--- config.mk ---
export PLATFORM = asap7
export DESIGN_NAME = mac_pe_os
export DESIGN_NICKNAME = d
export VERILOG_FILES = /design/src/rtl/mac_pkg.sv /design/src/rtl/pe_result_fifo.sv /design/src/rtl/mac_pe_os.sv
export SDC_FILE = /design/constraint.sdc
export NUM_CORES = 1
export LEC_CHECK = 0
export BUFFER_PORTS_ARGS = -buffer_cell BUFx4_ASAP7_75t_R
export CAP_MARGIN = 30
export CORE_MARGIN = 2
export CORE_UTILIZATION = 27
export CORNER = WC
export DETAILED_ROUTE_END_ITERATION = 6
export PLACE_DENSITY = 0.54
export SLEW_MARGIN = 20
export SYNTH_ARGS = -nofsm -noshare
export SYNTH_HDL_FRONTEND = slang
export SYNTH_HIERARCHICAL = 1
export SYNTH_MINIMUM_KEEP_SIZE = 0
export SYNTH_SLANG_ARGS = --single-unit
--- constraint.sdc ---
# times in ps, capacitances in fF
create_clock -name i_clock -period 2660 [get_ports i_clock]
set_clock_uncertainty 10 [all_clocks]
set_input_delay 0 -clock i_clock [delete_from_list [all_inputs] [get_ports i_clock]]
set_output_delay 0 -clock i_clock [all_outputs]
set_load 3 [all_outputs]
--- src/rtl/mac_pkg.sv ---
// Shared definitions for the output-stationary MAC PE: FIFO sizing and the
// saturating/wrapping accumulate helper.
package mac_pkg;

    localparam int unsigned FIFO_DEPTH = 2;
    localparam int unsigned FIFO_PTR_W = $clog2(FIFO_DEPTH);
    localparam int unsigned FIFO_CNT_W = $clog2(FIFO_DEPTH + 1);

    // Internal arithmetic width for sat_add; accumulators must be narrower.
    localparam int unsigned ACC_MAX = 64;
    localparam int unsigned EXT_W   = ACC_MAX + 2;

    localparam logic signed [EXT_W-1:0] EXT_ONE = {{(EXT_W-1){1'b0}}, 1'b1};

    typedef struct packed {
        logic               ovf;
        logic [ACC_MAX-1:0] sum;
    } add_res_t;

    // Adds two operands already extended to ACC_MAX and checks the result
    // against the acc_w-bit range; clamps when saturate is set, else wraps.
    function automatic add_res_t sat_add(
        input logic [ACC_MAX-1:0] a,
        input logic [ACC_MAX-1:0] b,
        input logic               signed_mode,
        input logic               saturate,
        input int unsigned        acc_w
    );
        logic signed [EXT_W-1:0] sa;
        logic signed [EXT_W-1:0] sb;
        logic signed [EXT_W-1:0] s;
        logic signed [EXT_W-1:0] vmax;
        logic signed [EXT_W-1:0] vmin;
        add_res_t                r;
        sa   = signed_mode ? {{2{a[ACC_MAX-1]}}, a} : {2'b00, a};
        sb   = signed_mode ? {{2{b[ACC_MAX-1]}}, b} : {2'b00, b};
        s    = sa + sb;
        vmax = signed_mode ? ((EXT_ONE <<< (acc_w - 1)) - EXT_ONE)
                           : ((EXT_ONE <<< acc_w) - EXT_ONE);
        vmin = signed_mode ? -(EXT_ONE <<< (acc_w - 1)) : '0;
        r.ovf = (s > vmax) || (s < vmin);
        r.sum = ACC_MAX'(s);
        if (saturate && (s > vmax)) begin
            r.sum = ACC_MAX'(vmax);
        end else if (saturate && (s < vmin)) begin
            r.sum = ACC_MAX'(vmin);
        end
        return r;
    endfunction

endpackage

--- src/rtl/pe_result_fifo.sv ---
// Small valid/ready result FIFO; push and pop may coincide, pop when empty is ignored.
module pe_result_fifo
    import mac_pkg::*;
#(
    parameter type entry_t = logic
) (
    input  logic                  i_clock,
    input  logic                  i_reset_n,
    input  logic                  i_push,
    input  entry_t                i_data,
    input  logic                  i_pop,
    output logic                  o_valid,
    output entry_t                o_data,
    output logic [FIFO_CNT_W-1:0] o_count
);

    entry_t                mem [FIFO_DEPTH];
    logic [FIFO_PTR_W-1:0] wr_ptr;
    logic [FIFO_PTR_W-1:0] rd_ptr;
    logic [FIFO_CNT_W-1:0] count;
    logic                  do_push;
    logic                  do_pop;

    // Qualify push/pop against occupancy.
    always_comb begin
        do_pop  = i_pop && (count != '0);
        do_push = i_push && ((count < FIFO_CNT_W'(FIFO_DEPTH)) || do_pop);
    end

    // Storage, pointers and occupancy.
    always_ff @(posedge i_clock or negedge i_reset_n) begin
        if (!i_reset_n) begin
            for (int i = 0; i < FIFO_DEPTH; i++) begin
                mem[i] <= '0;
            end
            wr_ptr <= '0;
            rd_ptr <= '0;
            count  <= '0;
        end else begin
            if (do_push) begin
                mem[wr_ptr] <= i_data;
                wr_ptr <= (wr_ptr == FIFO_PTR_W'(FIFO_DEPTH - 1)) ? '0 : wr_ptr + FIFO_PTR_W'(1);
            end
            if (do_pop) begin
                rd_ptr <= (rd_ptr == FIFO_PTR_W'(FIFO_DEPTH - 1)) ? '0 : rd_ptr + FIFO_PTR_W'(1);
            end
            count <= count + FIFO_CNT_W'(do_push) - FIFO_CNT_W'(do_pop);
        end
    end

    assign o_valid = (count != '0);
    assign o_data  = mem[rd_ptr];
    assign o_count = count;

endmodule

--- src/rtl/mac_pe_os.sv ---
// Output-stationary systolic MAC PE: accumulates run-time-length dot products,
// forwards operands east/south, and queues results in a 2-entry FIFO.
module mac_pe_os
    import mac_pkg::*;
#(
    parameter int unsigned BW     = 8,
    parameter int unsigned ACC_W  = 32,  // >= 2*BW and < ACC_MAX
    parameter int unsigned LEN_W  = 8,
    parameter int unsigned SIGNED = 1,
    parameter int unsigned SAT    = 1
) (
    input  logic             i_clock,
    input  logic             i_reset_n,
    input  logic             i_clear,
    input  logic [LEN_W-1:0] i_len,
    input  logic             i_valid,
    output logic             o_ready,
    input  logic [BW-1:0]    i_activation,
    input  logic [BW-1:0]    i_weight,
    output logic             o_fwd_valid,
    output logic [BW-1:0]    o_activation,
    output logic [BW-1:0]    o_weight,
    output logic             o_out_valid,
    input  logic             i_out_ready,
    output logic [ACC_W-1:0] o_result,
    output logic             o_ovf
);

    localparam logic SGN  = (SIGNED != 0);
    localparam logic SATL = (SAT != 0);

    typedef struct packed {
        logic             ovf;
        logic [ACC_W-1:0] res;
    } fifo_entry_t;

    logic                  accept;
    logic                  first_beat;
    logic                  last_beat;
    logic [LEN_W-1:0]      cnt;
    logic [LEN_W-1:0]      len_q;
    logic [LEN_W-1:0]      eff_len;
    logic                  s1_valid;
    logic                  s1_first;
    logic                  s1_last;
    logic [BW-1:0]         s1_a;
    logic [BW-1:0]         s1_w;
    logic [2*BW-1:0]       ext_a;
    logic [2*BW-1:0]       ext_w;
    logic [2*BW-1:0]       prod;
    logic [ACC_MAX-1:0]    prod_x;
    logic [ACC_MAX-1:0]    acc_x;
    add_res_t              sum;
    logic [ACC_W-1:0]      acc;
    logic                  acc_ovf;
    logic                  s2_last;
    logic                  push;
    fifo_entry_t           push_data;
    fifo_entry_t           head;
    logic [FIFO_CNT_W-1:0] fifo_count;

    assign accept = i_valid && o_ready;

    // Beat position within the vector; a zero length counts as one beat.
    always_comb begin
        first_beat = (cnt == '0);
        eff_len    = len_q;
        if (first_beat) begin
            eff_len = (i_len == '0) ? LEN_W'(1) : i_len;
        end
        last_beat = (cnt == eff_len - LEN_W'(1));
    end

    // Beat counter and latched vector length.
    always_ff @(posedge i_clock or negedge i_reset_n) begin
        if (!i_reset_n) begin
            cnt   <= '0;
            len_q <= '0;
        end else if (i_clear) begin
            cnt <= '0;
        end else if (accept) begin
            if (first_beat) begin
                len_q <= eff_len;
            end
            cnt <= last_beat ? '0 : cnt + LEN_W'(1);
        end
    end

    // Operand forwarding to neighbours, unaffected by i_clear.
    always_ff @(posedge i_clock or negedge i_reset_n) begin
        if (!i_reset_n) begin
            o_fwd_valid  <= 1'b0;
            o_activation <= '0;
            o_weight     <= '0;
        end else begin
            o_fwd_valid <= accept;
            if (accept) begin
                o_activation <= i_activation;
                o_weight     <= i_weight;
            end
        end
    end

    // S1: capture operands and vector-position flags; a clear drops the beat.
    always_ff @(posedge i_clock or negedge i_reset_n) begin
        if (!i_reset_n) begin
            s1_valid <= 1'b0;
            s1_first <= 1'b0;
            s1_last  <= 1'b0;
            s1_a     <= '0;
            s1_w     <= '0;
        end else begin
            s1_valid <= accept && !i_clear;
            if (accept) begin
                s1_first <= first_beat;
                s1_last  <= last_beat;
                s1_a     <= i_activation;
                s1_w     <= i_weight;
            end
        end
    end

    // S2 datapath: full-width product extended into the accumulator add.
    always_comb begin
        ext_a  = SGN ? {{BW{s1_a[BW-1]}}, s1_a} : {{BW{1'b0}}, s1_a};
        ext_w  = SGN ? {{BW{s1_w[BW-1]}}, s1_w} : {{BW{1'b0}}, s1_w};
        prod   = ext_a * ext_w;
        prod_x = {{(ACC_MAX - 2*BW){SGN & prod[2*BW-1]}}, prod};
        acc_x  = s1_first ? '0 : {{(ACC_MAX - ACC_W){SGN & acc[ACC_W-1]}}, acc};
        sum    = sat_add(acc_x, prod_x, SGN, SATL, ACC_W);
    end

    // S2: accumulator, sticky overflow and result-ready flag.
    always_ff @(posedge i_clock or negedge i_reset_n) begin
        if (!i_reset_n) begin
            acc     <= '0;
            acc_ovf <= 1'b0;
            s2_last <= 1'b0;
        end else if (i_clear) begin
            acc     <= '0;
            acc_ovf <= 1'b0;
            s2_last <= 1'b0;
        end else begin
            s2_last <= s1_valid && s1_last;
            if (s1_valid) begin
                acc     <= ACC_W'(sum.sum);
                acc_ovf <= (acc_ovf && !s1_first) || sum.ovf;
            end
        end
    end

    // A finished vector enters the FIFO unless a clear kills it.
    always_comb begin
        push          = s2_last && !i_clear;
        push_data.ovf = acc_ovf;
        push_data.res = acc;
    end

    pe_result_fifo #(
        .entry_t (fifo_entry_t)
    ) u_fifo (
        .i_clock   (i_clock),
        .i_reset_n (i_reset_n),
        .i_push    (push),
        .i_data    (push_data),
        .i_pop     (i_out_ready),
        .o_valid   (o_out_valid),
        .o_data    (head),
        .o_count   (fifo_count)
    );

    // Reserve FIFO space for every finished vector still in the pipeline.
    assign o_ready = (3'(fifo_count) + 3'(s1_valid && s1_last) + 3'(s2_last)) < 3'(FIFO_DEPTH);

    assign o_result = head.res;
    assign o_ovf    = head.ovf;

endmodule

==> qor.yml, run 1 <==
clock-sinks: 140
p_clk_frac: 0.125
ys_types: 54
arrival_ps: 1728
die_w_um: 32.2
hold_ws_ps: -0.610
wl_mm: 5.14
vias: 15600
grt_setup_unrepaired: "false"
clock_latency_ps: 130
r2r_slack_ps: 1013
synth_top_cells_by_area: "DFFASRHQNx1 25%, XNOR2x2 7.8%, FAx1 7.4%"
switching_share: 0.430
peakVddDrop_mv: 0.889
grt-ovfl-total: 0
seq_power_share: 0.112
cts_setup_buffers: 0
drtPass1Iterations: 4
routed_via_density: 7.08
hold_viol_final: 1
syn2layout_area_growth_pct: 14.2
tightest_slew_ps: 242
place_area_um2: 230
async_reset_ff_frac: 1.00
dieArea_um2: 1040
synth_cells: 1662
cts_tree: "built"
detail-route-antenna-nets: 0
cts-hold-fix-buffers: 104
grtUsageTotal: 0.0596
yosysTopAreaCellShare: 0.247
pwr-share-comb: 0.763
syn_area_um2: 215
yosysTopAreaCell: "DFFASRHQNx1"
final_max_slew_viol_count: 0
violations: "negative hold slack"
layout.nets: 2045
setup_violations: 0
setup_ws_ps: 1013
drc: 0
cellPowerDensity_nw_per_um2: 2130
grt_max_degree: 66
dp_hpwl_mm: 3.94
postSynthAreaPerCell_um2: 0.129
ys_warn_count: 33
start_util: 0.275
coreArea_um2: 782
clkTransAtPathRegs_ps: 20
grt_pass1_wl_mm: 7.91
crit_type: "reg -> reg"
p_int_uw: 295
io_pins: 81
critPathMaxStageDelay_ps: 119
critPathTopFamily: "compound AO/OA/AOI/OAI gates"
worst-path-buf-inv: 5
synth-main-ff-cell: "DFFASRHQNx1"
synth_seq_cells: 140
rows: 103
status: "complete, but fails checks"
path_cells: "BUFx2, INVx3, OA21x2, NAND2x1, BUFx2, XNOR2x2, FAx1, INVx1, FAx1, INVx1, FAx1, XNOR2x2, XNOR2x2, OR3x1, OA221x2, OA31x2, OAI22x1, AND3x1, AO221x1, AND3x1, AO21x2, OA21x2, AO221x2"
io_buffers: 80
cellLeakagePower_uw: 2.52
cp_max_fo: 31
cts_buffers: 17
nFillCells: 3683
yosysSeqAreaShare: 0.247
fmax_mhz: 607
cts_buffer_depth: 2
drt-initial-drc-count: 528
slowest_stage: "BUFx2"
n_antenna_cell: 0
slew_headroom: 0.242
cp_data_required_time_ps: 2741
grt_pass1_vias: 14000
p_sw_uw: 225
final_layout_size_suffix_gt1_frac: 0.394
hp-class: "in -> reg"
place_congestion: 0.568
post-place-ws_ps: 1005
cp-end-kind: "flip-flop"
root_buffer: "BUFx8"
die_h_um: 32.2
cts_max_level: 4
worstSetupStartpointType: "flip-flop"
wl_per_cell_um: 2.33
drv_cap: 0
fin_crit_sh: 0.619
period_minus_slack_ps: 1647
final_cell_area_um2: 246
tns_ps: 0
area by class of cell:
class                      instances  area, um2  area share
clock buffer                      20       5.92      0.0241
inverter                         223       9.78      0.0398
tie                              140       6.12      0.0249
sequential                       140       53.1       0.216
clock inverter                    12       1.46     0.00594
multi-input combinational       1195        143       0.581
timing repair buffer             221       19.0      0.0772
tap                              258       7.52      0.0306
routing by layer:
metal  GRT usage  wire [um]
M3         0.108       2330
M4        0.0153        386
M5        0.0108         89
M6             0          0
M2         0.157       2340
M7             0          0
kinds of logic (layout without fill, tap and decap cells):
kind of cell	count (synthesis)	in the layout	share of synthesized area
flip-flops	140	140	0.247
adder cells (fa/ha/maj)	106	106	0.0911
AO/OA/AOI/OAI	419	419	0.237
other	2	140	0.000407
XOR/XNOR	161	161	0.121
buffers and inverters	325	476	0.0890
AND/OR/NAND/NOR	509	509	0.215
worst register-to-register path: stages, from the launching register on:
cell and delay, ps:
DFFASRHQNx1 99, BUFx2 111, INVx3 103, OA21x2 68, NAND2x1 20, BUFx2 120
XNOR2x2 93, FAx1 61, INVx1 29, FAx1 62, INVx1 30, FAx1 115
XNOR2x2 68, XNOR2x2 62, OR3x1 48, OA221x2 58, OA31x2 45, OAI22x1 29
AND3x1 56, AO221x1 47, AND3x1 55, AO21x2 58, OA21x2 100, AO221x2 78
path summary, 6_finish.rpt:
check                           startpoint  endpoint  cells past startpoint
max in group asynchronous        i_reset_n   acc[30]                      6
min in group asynchronous        i_reset_n    acc[7]                      6
worst max register to register     s1_a[7]    acc[3]                     23
worst min register to register      acc[4]    acc[4]                      1
worst max-delay path               s1_a[7]    acc[3]                     23
worst min-delay path               i_clear   acc[31]                      5
stage by stage:
step / power [uW] / utilization / hold WS [ps] / std cells
CTS: 524 / 0.313 / 1.23 / 2202
floorplan: 406 / - / -38.2 / 1800
global placement: 452 / 0.293 / 19.4 / 2060
finish: 523 / 0.314 / -0.610 / 2209
detailed placement: 455 / 0.294 / 20.4 / 2066
global route: 546 / 0.314 / 0.167 / 2209
placed cells by master, fill, tap and decap left out, types with 32 or more instances in the layout:
cell type,count
NOR2x1,130
BUFx2,131
OR2x2,45
NAND2x1,98
AND3x1,34
XOR2x2,50
AND2x2,61
OAI21x1,32
OR3x1,73
AO21x1,105
TIEHIx1,140
DFFASRHQNx1,140
FAx1,78
XNOR2x2,104
BUFx4,79
INVx1,222
OA21x2,114
state kept, by name (all words and copies together) (netlist names):
name            cells
len_q               8
cnt                 8
s1_valid            1
acc                32
s1_first            1
s2_last             1
s1_w                8
u_fifo/o_count      2
acc_ovf             1
u_fifo/mem         66
u_fifo/wr_ptr       1
s1_a                8
u_fifo/rd_ptr       1
s1_last             1
o_fwd_valid         1
power groups by stage:
stage	Sequential (uW)	Clock (uW)	Combinational, uW
2_1_floorplan	56.6	0	350
3_3_place_gp	60.3	0	392
3_5_place_dp	60.4	0	395
4_1_cts	59.7	66.0	398
5_1_grt	59.4	68.4	418
6_report	58.7	65.4	399
synth_stat cells (all sizes together), types with 4 or more instances:
cell,n
INV,223
DFFASRHQN,140
NOR2,131
AO21,116
OA21,114
XNOR2,111
BUF,102
NAND2,99
FA,78
OR3,73
AND2,62
XOR2,50
OR2,45
AND3,35
OAI21,32
AO221,30
MAJ,28
OA211,28
OR4,24
AND4,21
AO31,14
AO211,13
AOI21,12
OA31,11
AO22,10
AO32,9
OAI22,8
AOI211,6
AOI22,6
AND5,5
NOR3,5
OR5,5
NAND3,4
OA22,4
Note: power is estimated with default switching activity, not from simulation.
==> run 2, diff against run 1 <==
--- a/config.mk
+++ b/config.mk
@@ -11,7 +11,7 @@
 export CORE_UTILIZATION = 27
 export CORNER = WC
 export DETAILED_ROUTE_END_ITERATION = 6
-export PLACE_DENSITY = 0.54
+export PLACE_DENSITY = 0.55
 export SLEW_MARGIN = 20
 export SYNTH_ARGS = -nofsm -noshare
 export SYNTH_HDL_FRONTEND = slang
==> constraint.sdc (replaced) <==
# times in ps, capacitances in fF
create_clock -name i_clock -period 1371 [get_ports i_clock]
set_clock_uncertainty 10 [all_clocks]
set_input_delay 0 -clock i_clock [delete_from_list [all_inputs] [get_ports i_clock]]
set_output_delay 0 -clock i_clock [all_outputs]
set_load 3 [all_outputs]
==> run 2 against run 1 <==
- the run now ends clean
- sequential power grew 89%
- combinational power grew 100%
- hold slack gained 3.0 ps
- critical path depth shrank 4
- final area grew 2.8%
- via count grew 3.3%
- maximum frequency grew 24%
- final cell count grew 2.8%
- register-to-register slack lost 970 ps
- non-clock buffer count grew 58
- critical path type unchanged
- critical endpoint is now acc[7]
- largest power group unchanged
- highest routed layer unchanged
==> qor.yml, run 2 (synthesized netlist as in run 1, its figures left out) <==
status: "complete, no violations"
layout.cells.most_common_list: "221 x INVx1, 180 x BUFx2, 140 x DFFASRHQNx1, 140 x TIEHIx1, 129 x NOR2x1"
drv_cap: 0  # unchanged
grtUsageTotal: 0.0615  # +0.00192
die_w_um: 32.2  # unchanged
final_layout_size_suffix_gt1_frac: 0.415  # +0.0206
cellPowerDensity_nw_per_um2: 4110  # +93%
grt_setup_unrepaired: "false"
rr_startpoint: "s1_w[1]"
arrival_ps: 1400  # -328 ps
cp_data_required_time_ps: 1445  # -1297 ps
fmax_mhz: 754  # +24%
tightest_slew_ps: 237  # -5.04 ps
path_cells: "BUFx2, OR3x1, NAND2x1, BUFx2, BUFx6f, XNOR2x2, FAx1, INVx1, OA211x2, OR3x1, AO22x2, NOR2x1, XNOR2x2, AO21x1, AO33x2, AO31x2, XNOR2x1, OA21x2, AO221x2"
vias: 16100  # +3.3%
crit_type: "reg -> reg"
hp-class: "in -> async"
wl_per_cell_um: 2.36  # +1.3%
dieArea_um2: 1040  # unchanged
rows: 103  # unchanged
reg_top3: "u_fifo/mem: 66 flops, acc: 32 flops"
cts_buffer_depth: 2  # unchanged
drtPass1Iterations: 4  # unchanged
io_buffers: 80  # unchanged
cp_max_fo: 17  # -45%
layout.nets: 2107  # +3.0%
fin_crit_sh: 0.968  # +0.349
r2r.worst_path.cells: 19  # -17%
cts_max_level: 4  # unchanged
clkTransAtPathRegs_ps: 21  # about the same
setup_ws_ps: 44.2  # -969 ps
cts_buffers: 17  # unchanged
place_congestion: 0.593  # +4.4%
slowest_stage: "FAx1"
finalPower_uw: 1040  # +98%
setup_violations: 0  # unchanged
grt_pass1_wl_mm: 8.11  # +2.5%
coreArea_um2: 782  # unchanged
final_max_slew_viol_count: 0  # unchanged
die_h_um: 32.2  # unchanged
grt_max_degree: 68  # +3.0%
clock_latency_ps: 127  # -3 ps
grt_pass1_vias: 14300  # +2.0%
path_depth: 19  # -17%
detail-route-antenna-nets: 0  # unchanged
clock-sinks: 140  # unchanged
worstSetupStartpointType: "flip-flop"
cellLeakagePower_uw: 2.59  # +2.9%
critPathMaxStageDelay_ps: 150  # +31 ps
crit_start: "s1_w[1]"
dp_hpwl_mm: 4.12  # +4.6%
peakVddDrop_mv: 1.75  # +96%
io_pins: 81  # unchanged
worst-path-buf-inv: 4  # -1
slew_headroom: 0.258  # +0.0158
post-place-ws_ps: -29.1  # -1034 ps
final_common_cell: "INVx1"
drt-initial-drc-count: 473  # -10%
drc: 0  # unchanged
cp-end-kind: "flip-flop"
syn2layout_area_growth_pct: 17.4
regMostFlops: "u_fifo/mem"
start_util: 0.275  # unchanged
grt-ovfl-total: 0  # unchanged
period_minus_slack_ps: 1327  # -320 ps
wl_mm: 5.35  # +4.1%
cts_tree: "built"
hold_viol_final: 0  # -1
routed_via_density: 7.11  # +0.45%
largest_register_ff_count: 66  # unchanged
n_antenna_cell: 0  # unchanged
critPathTopFamily: "compound AO/OA/AOI/OAI gates"
root_buffer: "BUFx8"
-- run 2: cell count changes in the layout (fill, tap and decap cells not counted), sizes merged --
cell	before	now
AND3	35	36
OA21	114	117
INV	234	228
CKINVDC	1	8
BUF	241	298
-- run 2: path summary, 6_finish.rpt --
kind / slack, ps / to
setup / recovery: 44 / acc[7]
hold / removal: 2 / u_fifo/mem[46]
setup reg to reg: 44 / acc[7]
hold reg to reg: 73 / acc[4]
max in group asynchronous: 1267 / u_fifo/mem[41]
min in group i_clock: 11 / len_q[2]
-- run 2: report_power, final --
part           total (uW)  leakage [uW]  internal (uW)  switching (uW)
Combinational         801          2.12            413             386
Clock                 125         0.147           74.2            50.9
Sequential            111         0.331           98.9            11.9
-- run 2: tightest hold or removal path: stages --
cell and delay [ps]:
BUFx2 19, BUFx2 23, BUFx2 24, BUFx6f 25, BUFx3 93
-- run 2: timing repair --
action / CTS / global route
endpoints found under the hold margin: 110 / 1
gates cloned: 0 / 4
setup buffers: 13 / 11
pin swaps: 4 / 10
setup endpoints to repair: 29 / 29
hold buffers: 107 / 1
-- run 2: through the flow --
stage | hold slack, ps | TNS [ps] | cell area [um2] | cells | utilization
2_1_floorplan | -38.2 | -143 | 222 | 1800 | -
3_3_place_gp | 20.2 | -360 | 232 | 2096 | 0.297
3_5_place_dp | 20.6 | -737 | 233 | 2101 | 0.297
4_1_cts | 0.375 | 0 | 250 | 2253 | 0.320
5_1_grt | 3.16 | 0 | 252 | 2271 | 0.323
6_report | 2.42 | 0 | 252 | 2271 | 0.323
-- run 2: area by class of cell --
type,count,area [um2]
tie,140,6.12
sequential,140,53.1
timing repair buffer,279,23.7
tap,258,7.52
clock buffer,19,5.58
fill,3685,530
inverter,223,9.80
clock inverter,13,3.15
multi-input combinational,1199,143
-- run 2: routing by layer --
layer,vias up,global-route usage,wire length [um]
M7,-,0,0
M6,0,0,0
M3,857,0.110,2410
M1,5928,-,-
M4,78,0.0159,436
M5,0,0.0161,158
M2,9281,0.159,2350
==> run 3, diff against run 2 <==
--- a/config.mk
+++ b/config.mk
@@ -7,6 +7,7 @@
 export LEC_CHECK = 0
 export BUFFER_PORTS_ARGS = -buffer_cell BUFx4_ASAP7_75t_R
 export CAP_MARGIN = 30
+export CORE_ASPECT_RATIO = 0.5
 export CORE_MARGIN = 2
 export CORE_UTILIZATION = 27
 export CORNER = WC
==> run 3 against run 2 <==
- via count is 2.2% lower
- worst setup slack improved by 3.9 ps
- final area decreased by 1.4%
- critical endpoint is now acc[0]
- sequential power barely moved
- critical path type unchanged
- non-clock buffer count fell by 19
- total power decreased by 0.36%
==> qor.yml, run 3 (synthesized netlist as in run 1, its figures left out) <==
grt_pass1_vias: 14000  # -2.0%
peakVddDrop_mv: 1.52  # -13%
cellPowerDensity_nw_per_um2: 4150  # +1.0%
grt_max_degree: 72  # +5.9%
grt_pass1_wl_mm: 7.85  # -3.2%
rr_startpoint: "s1_w[1]"
critPathMaxStageDelay_ps: 142  # -9 ps
clock_latency_ps: 123  # -4 ps
vias: 15800  # -2.2%
r2r_slack_ps: 48  # +4 ps
n_antenna_cell: 0  # unchanged
final_common_cell: "INVx1"
rows: 73  # -29%
die_w_um: 43.9  # +36%
cts_buffers: 17  # unchanged
start_util: 0.274  # -0.00108
tightest_slew_ps: 230  # -7.55 ps
wl_m2_mm: 2.29  # -2.3%
dp_cells: 2021  # -3.8%
wl_mm: 5.17  # -3.4%
cp_max_fo: 18  # +1
hp-class: "in -> reg"
final_max_slew_viol_count: 0  # unchanged
tns_ps: 0  # unchanged
cp_data_required_time_ps: 1442  # -3 ps
drv_cap: 0  # unchanged
detail-route-antenna-nets: 0  # unchanged
fin_crit_sh: 0.965  # -0.00288
fmax_mhz: 756  # +0.30%
clkTransAtPathRegs_ps: 20  # about the same
cts_tree: "built"
slowest_stage: "FAx1"
timing.rr.end: "acc[0]"
grtUsageTotal: 0.0576  # -0.00394
cts_max_level: 4  # unchanged
arrival_ps: 1394  # -7 ps
path_cells: "BUFx3, OR3x1, NAND2x1, BUFx3, BUFx5, XNOR2x2, FAx1, INVx1, OA211x2, OR3x1, AO22x2, NOR2x1, XNOR2x2, AO21x1, AO33x2, AO31x2, XNOR2x1, BUFx3, AO32x1, AO221x2"
place_congestion: 0.570  # -3.8%
crit_type: "reg -> reg"
io_buffers: 80  # unchanged
dp_hpwl_mm: 3.97  # -3.6%
cpMostUsedCell: "BUFx3"
setup_violations: 0  # unchanged
cp-endpoint: "acc[0]"
regMostFlops: "u_fifo/mem"
status: "complete, no violations"
wl_per_cell_um: 2.37  # +0.75%
slew_headroom: 0.282  # +0.0236
cellLeakagePower_uw: 2.58  # -0.51%
layout.nets: 2088  # -0.90%
hold_viol_final: 0  # unchanged
layout.cells.most_common_list: "221 x INVx1, 157 x BUFx2, 140 x DFFASRHQNx1, 140 x TIEHIx1, 129 x NOR2x1"
finalPower_uw: 1030  # -0.36%
hp-start: "i_len[5]"
dieArea_um2: 1050  # +1.3%
drtPass1Iterations: 5  # +1
cp-end-kind: "flip-flop"
die_h_um: 24.0  # -26%
root_buffer: "BUFx8"
final_cell_count_no_fill: 2177  # -4.1%
drc: 0  # unchanged
cts_buffer_depth: 2  # unchanged
crit_start: "s1_w[1]"
grt-ovfl-total: 0  # unchanged
r2r.worst_path.cells: 20  # +1
clock-sinks: 140  # unchanged
final_layout_size_suffix_gt1_frac: 0.409  # -0.00558
dr_wl_m4_um: 337  # -23%
reg_top3: "u_fifo/mem: 66 flops, acc: 32 flops"
nFillCells: 3660  # -0.68%
routed_via_density: 7.25  # +2.0%
largest_register_ff_count: 66  # unchanged
hold_ws_ps: 8.90  # +6.48 ps
worstSetupStartpointType: "flip-flop"
drt-initial-drc-count: 414  # -12%
m3_length_mm: 2.43  # +0.54%
io_pins: 81  # unchanged
period_minus_slack_ps: 1323  # -3.95 ps
coreArea_um2: 785  # +0.39%
grt_setup_unrepaired: "false"
syn2layout_area_growth_pct: 15.7
run 3: changes by cell type in the layout (fill, tap and decap cells not counted), sizes merged:
| cell | change |
|---|---|
| BUF | -20 |
| CKINVDC | +1 |
run 3: area by class of cell:
cell class | instances | area [um2] | share of cell area
clock buffers | 18 | 5.51 | 0.0221
clock inverters | 14 | 3.50 | 0.0141
inverters | 223 | 9.80 | 0.0394
multi-input cells | 1199 | 143 | 0.576
flip-flops and latches | 140 | 53.1 | 0.213
well taps | 183 | 5.34 | 0.0214
tie cells | 140 | 6.12 | 0.0246
repair buffers | 260 | 22.1 | 0.0888
run 3: critical path, delay by kind of cell, from the launching register on:
kind / cells / cell delay (ps)
flops: 1 / 104
xor+xnor: 3 / 207
buf+inv: 5 / 272
simple gates: 4 / 185
compound gates: 7 / 353
fa+ha+maj: 1 / 142
run 3: worst min-delay path by stage:
stage,endpoint,depth (start not counted),slack [ps]
2_1_floorplan,acc[0],0,-38
3_3_place_gp,len_q[0],1,16
3_5_place_dp,len_q[0],1,15
4_1_cts,len_q[5],5,0.2
5_1_grt,len_q[5],5,3
6_report,len_q[5],5,9
run 3: routing by layer:
layer	up-vias	global-route usage
M1	5892	-
M2	9060	0.149
M3	721	0.109
M4	108	0.0103
M5	2	0.0113
M6	0	0
M7	-	0
run 3: stage by stage:
step / cell area (um2) / setup WS, ps / util
final: 249 / 48.1 / 0.317
after global routing: 249 / 2.60 / 0.317
after CTS: 247 / 0.496 / 0.315
after detailed placement: 230 / -25.8 / 0.293
after global placement: 230 / -1.66 / 0.293
after floorplan: 222 / -7.50 / -
run 3: power breakdown:
part / internal, uW / switching [uW] / total (uW)
logic: 410 / 384 / 796
registers: 98.8 / 11.7 / 111
clock network: 74.4 / 52.5 / 127
total: 583 / 448 / 1030
run 3: repair_timing:
action,4_1_cts,5_1_grt
setup buffers,5,9
cloned,0,4
endpoints found under the hold margin,113,0
hold buffers,106,0
pin swaps,1,7
setup endpoints to repair,29,29
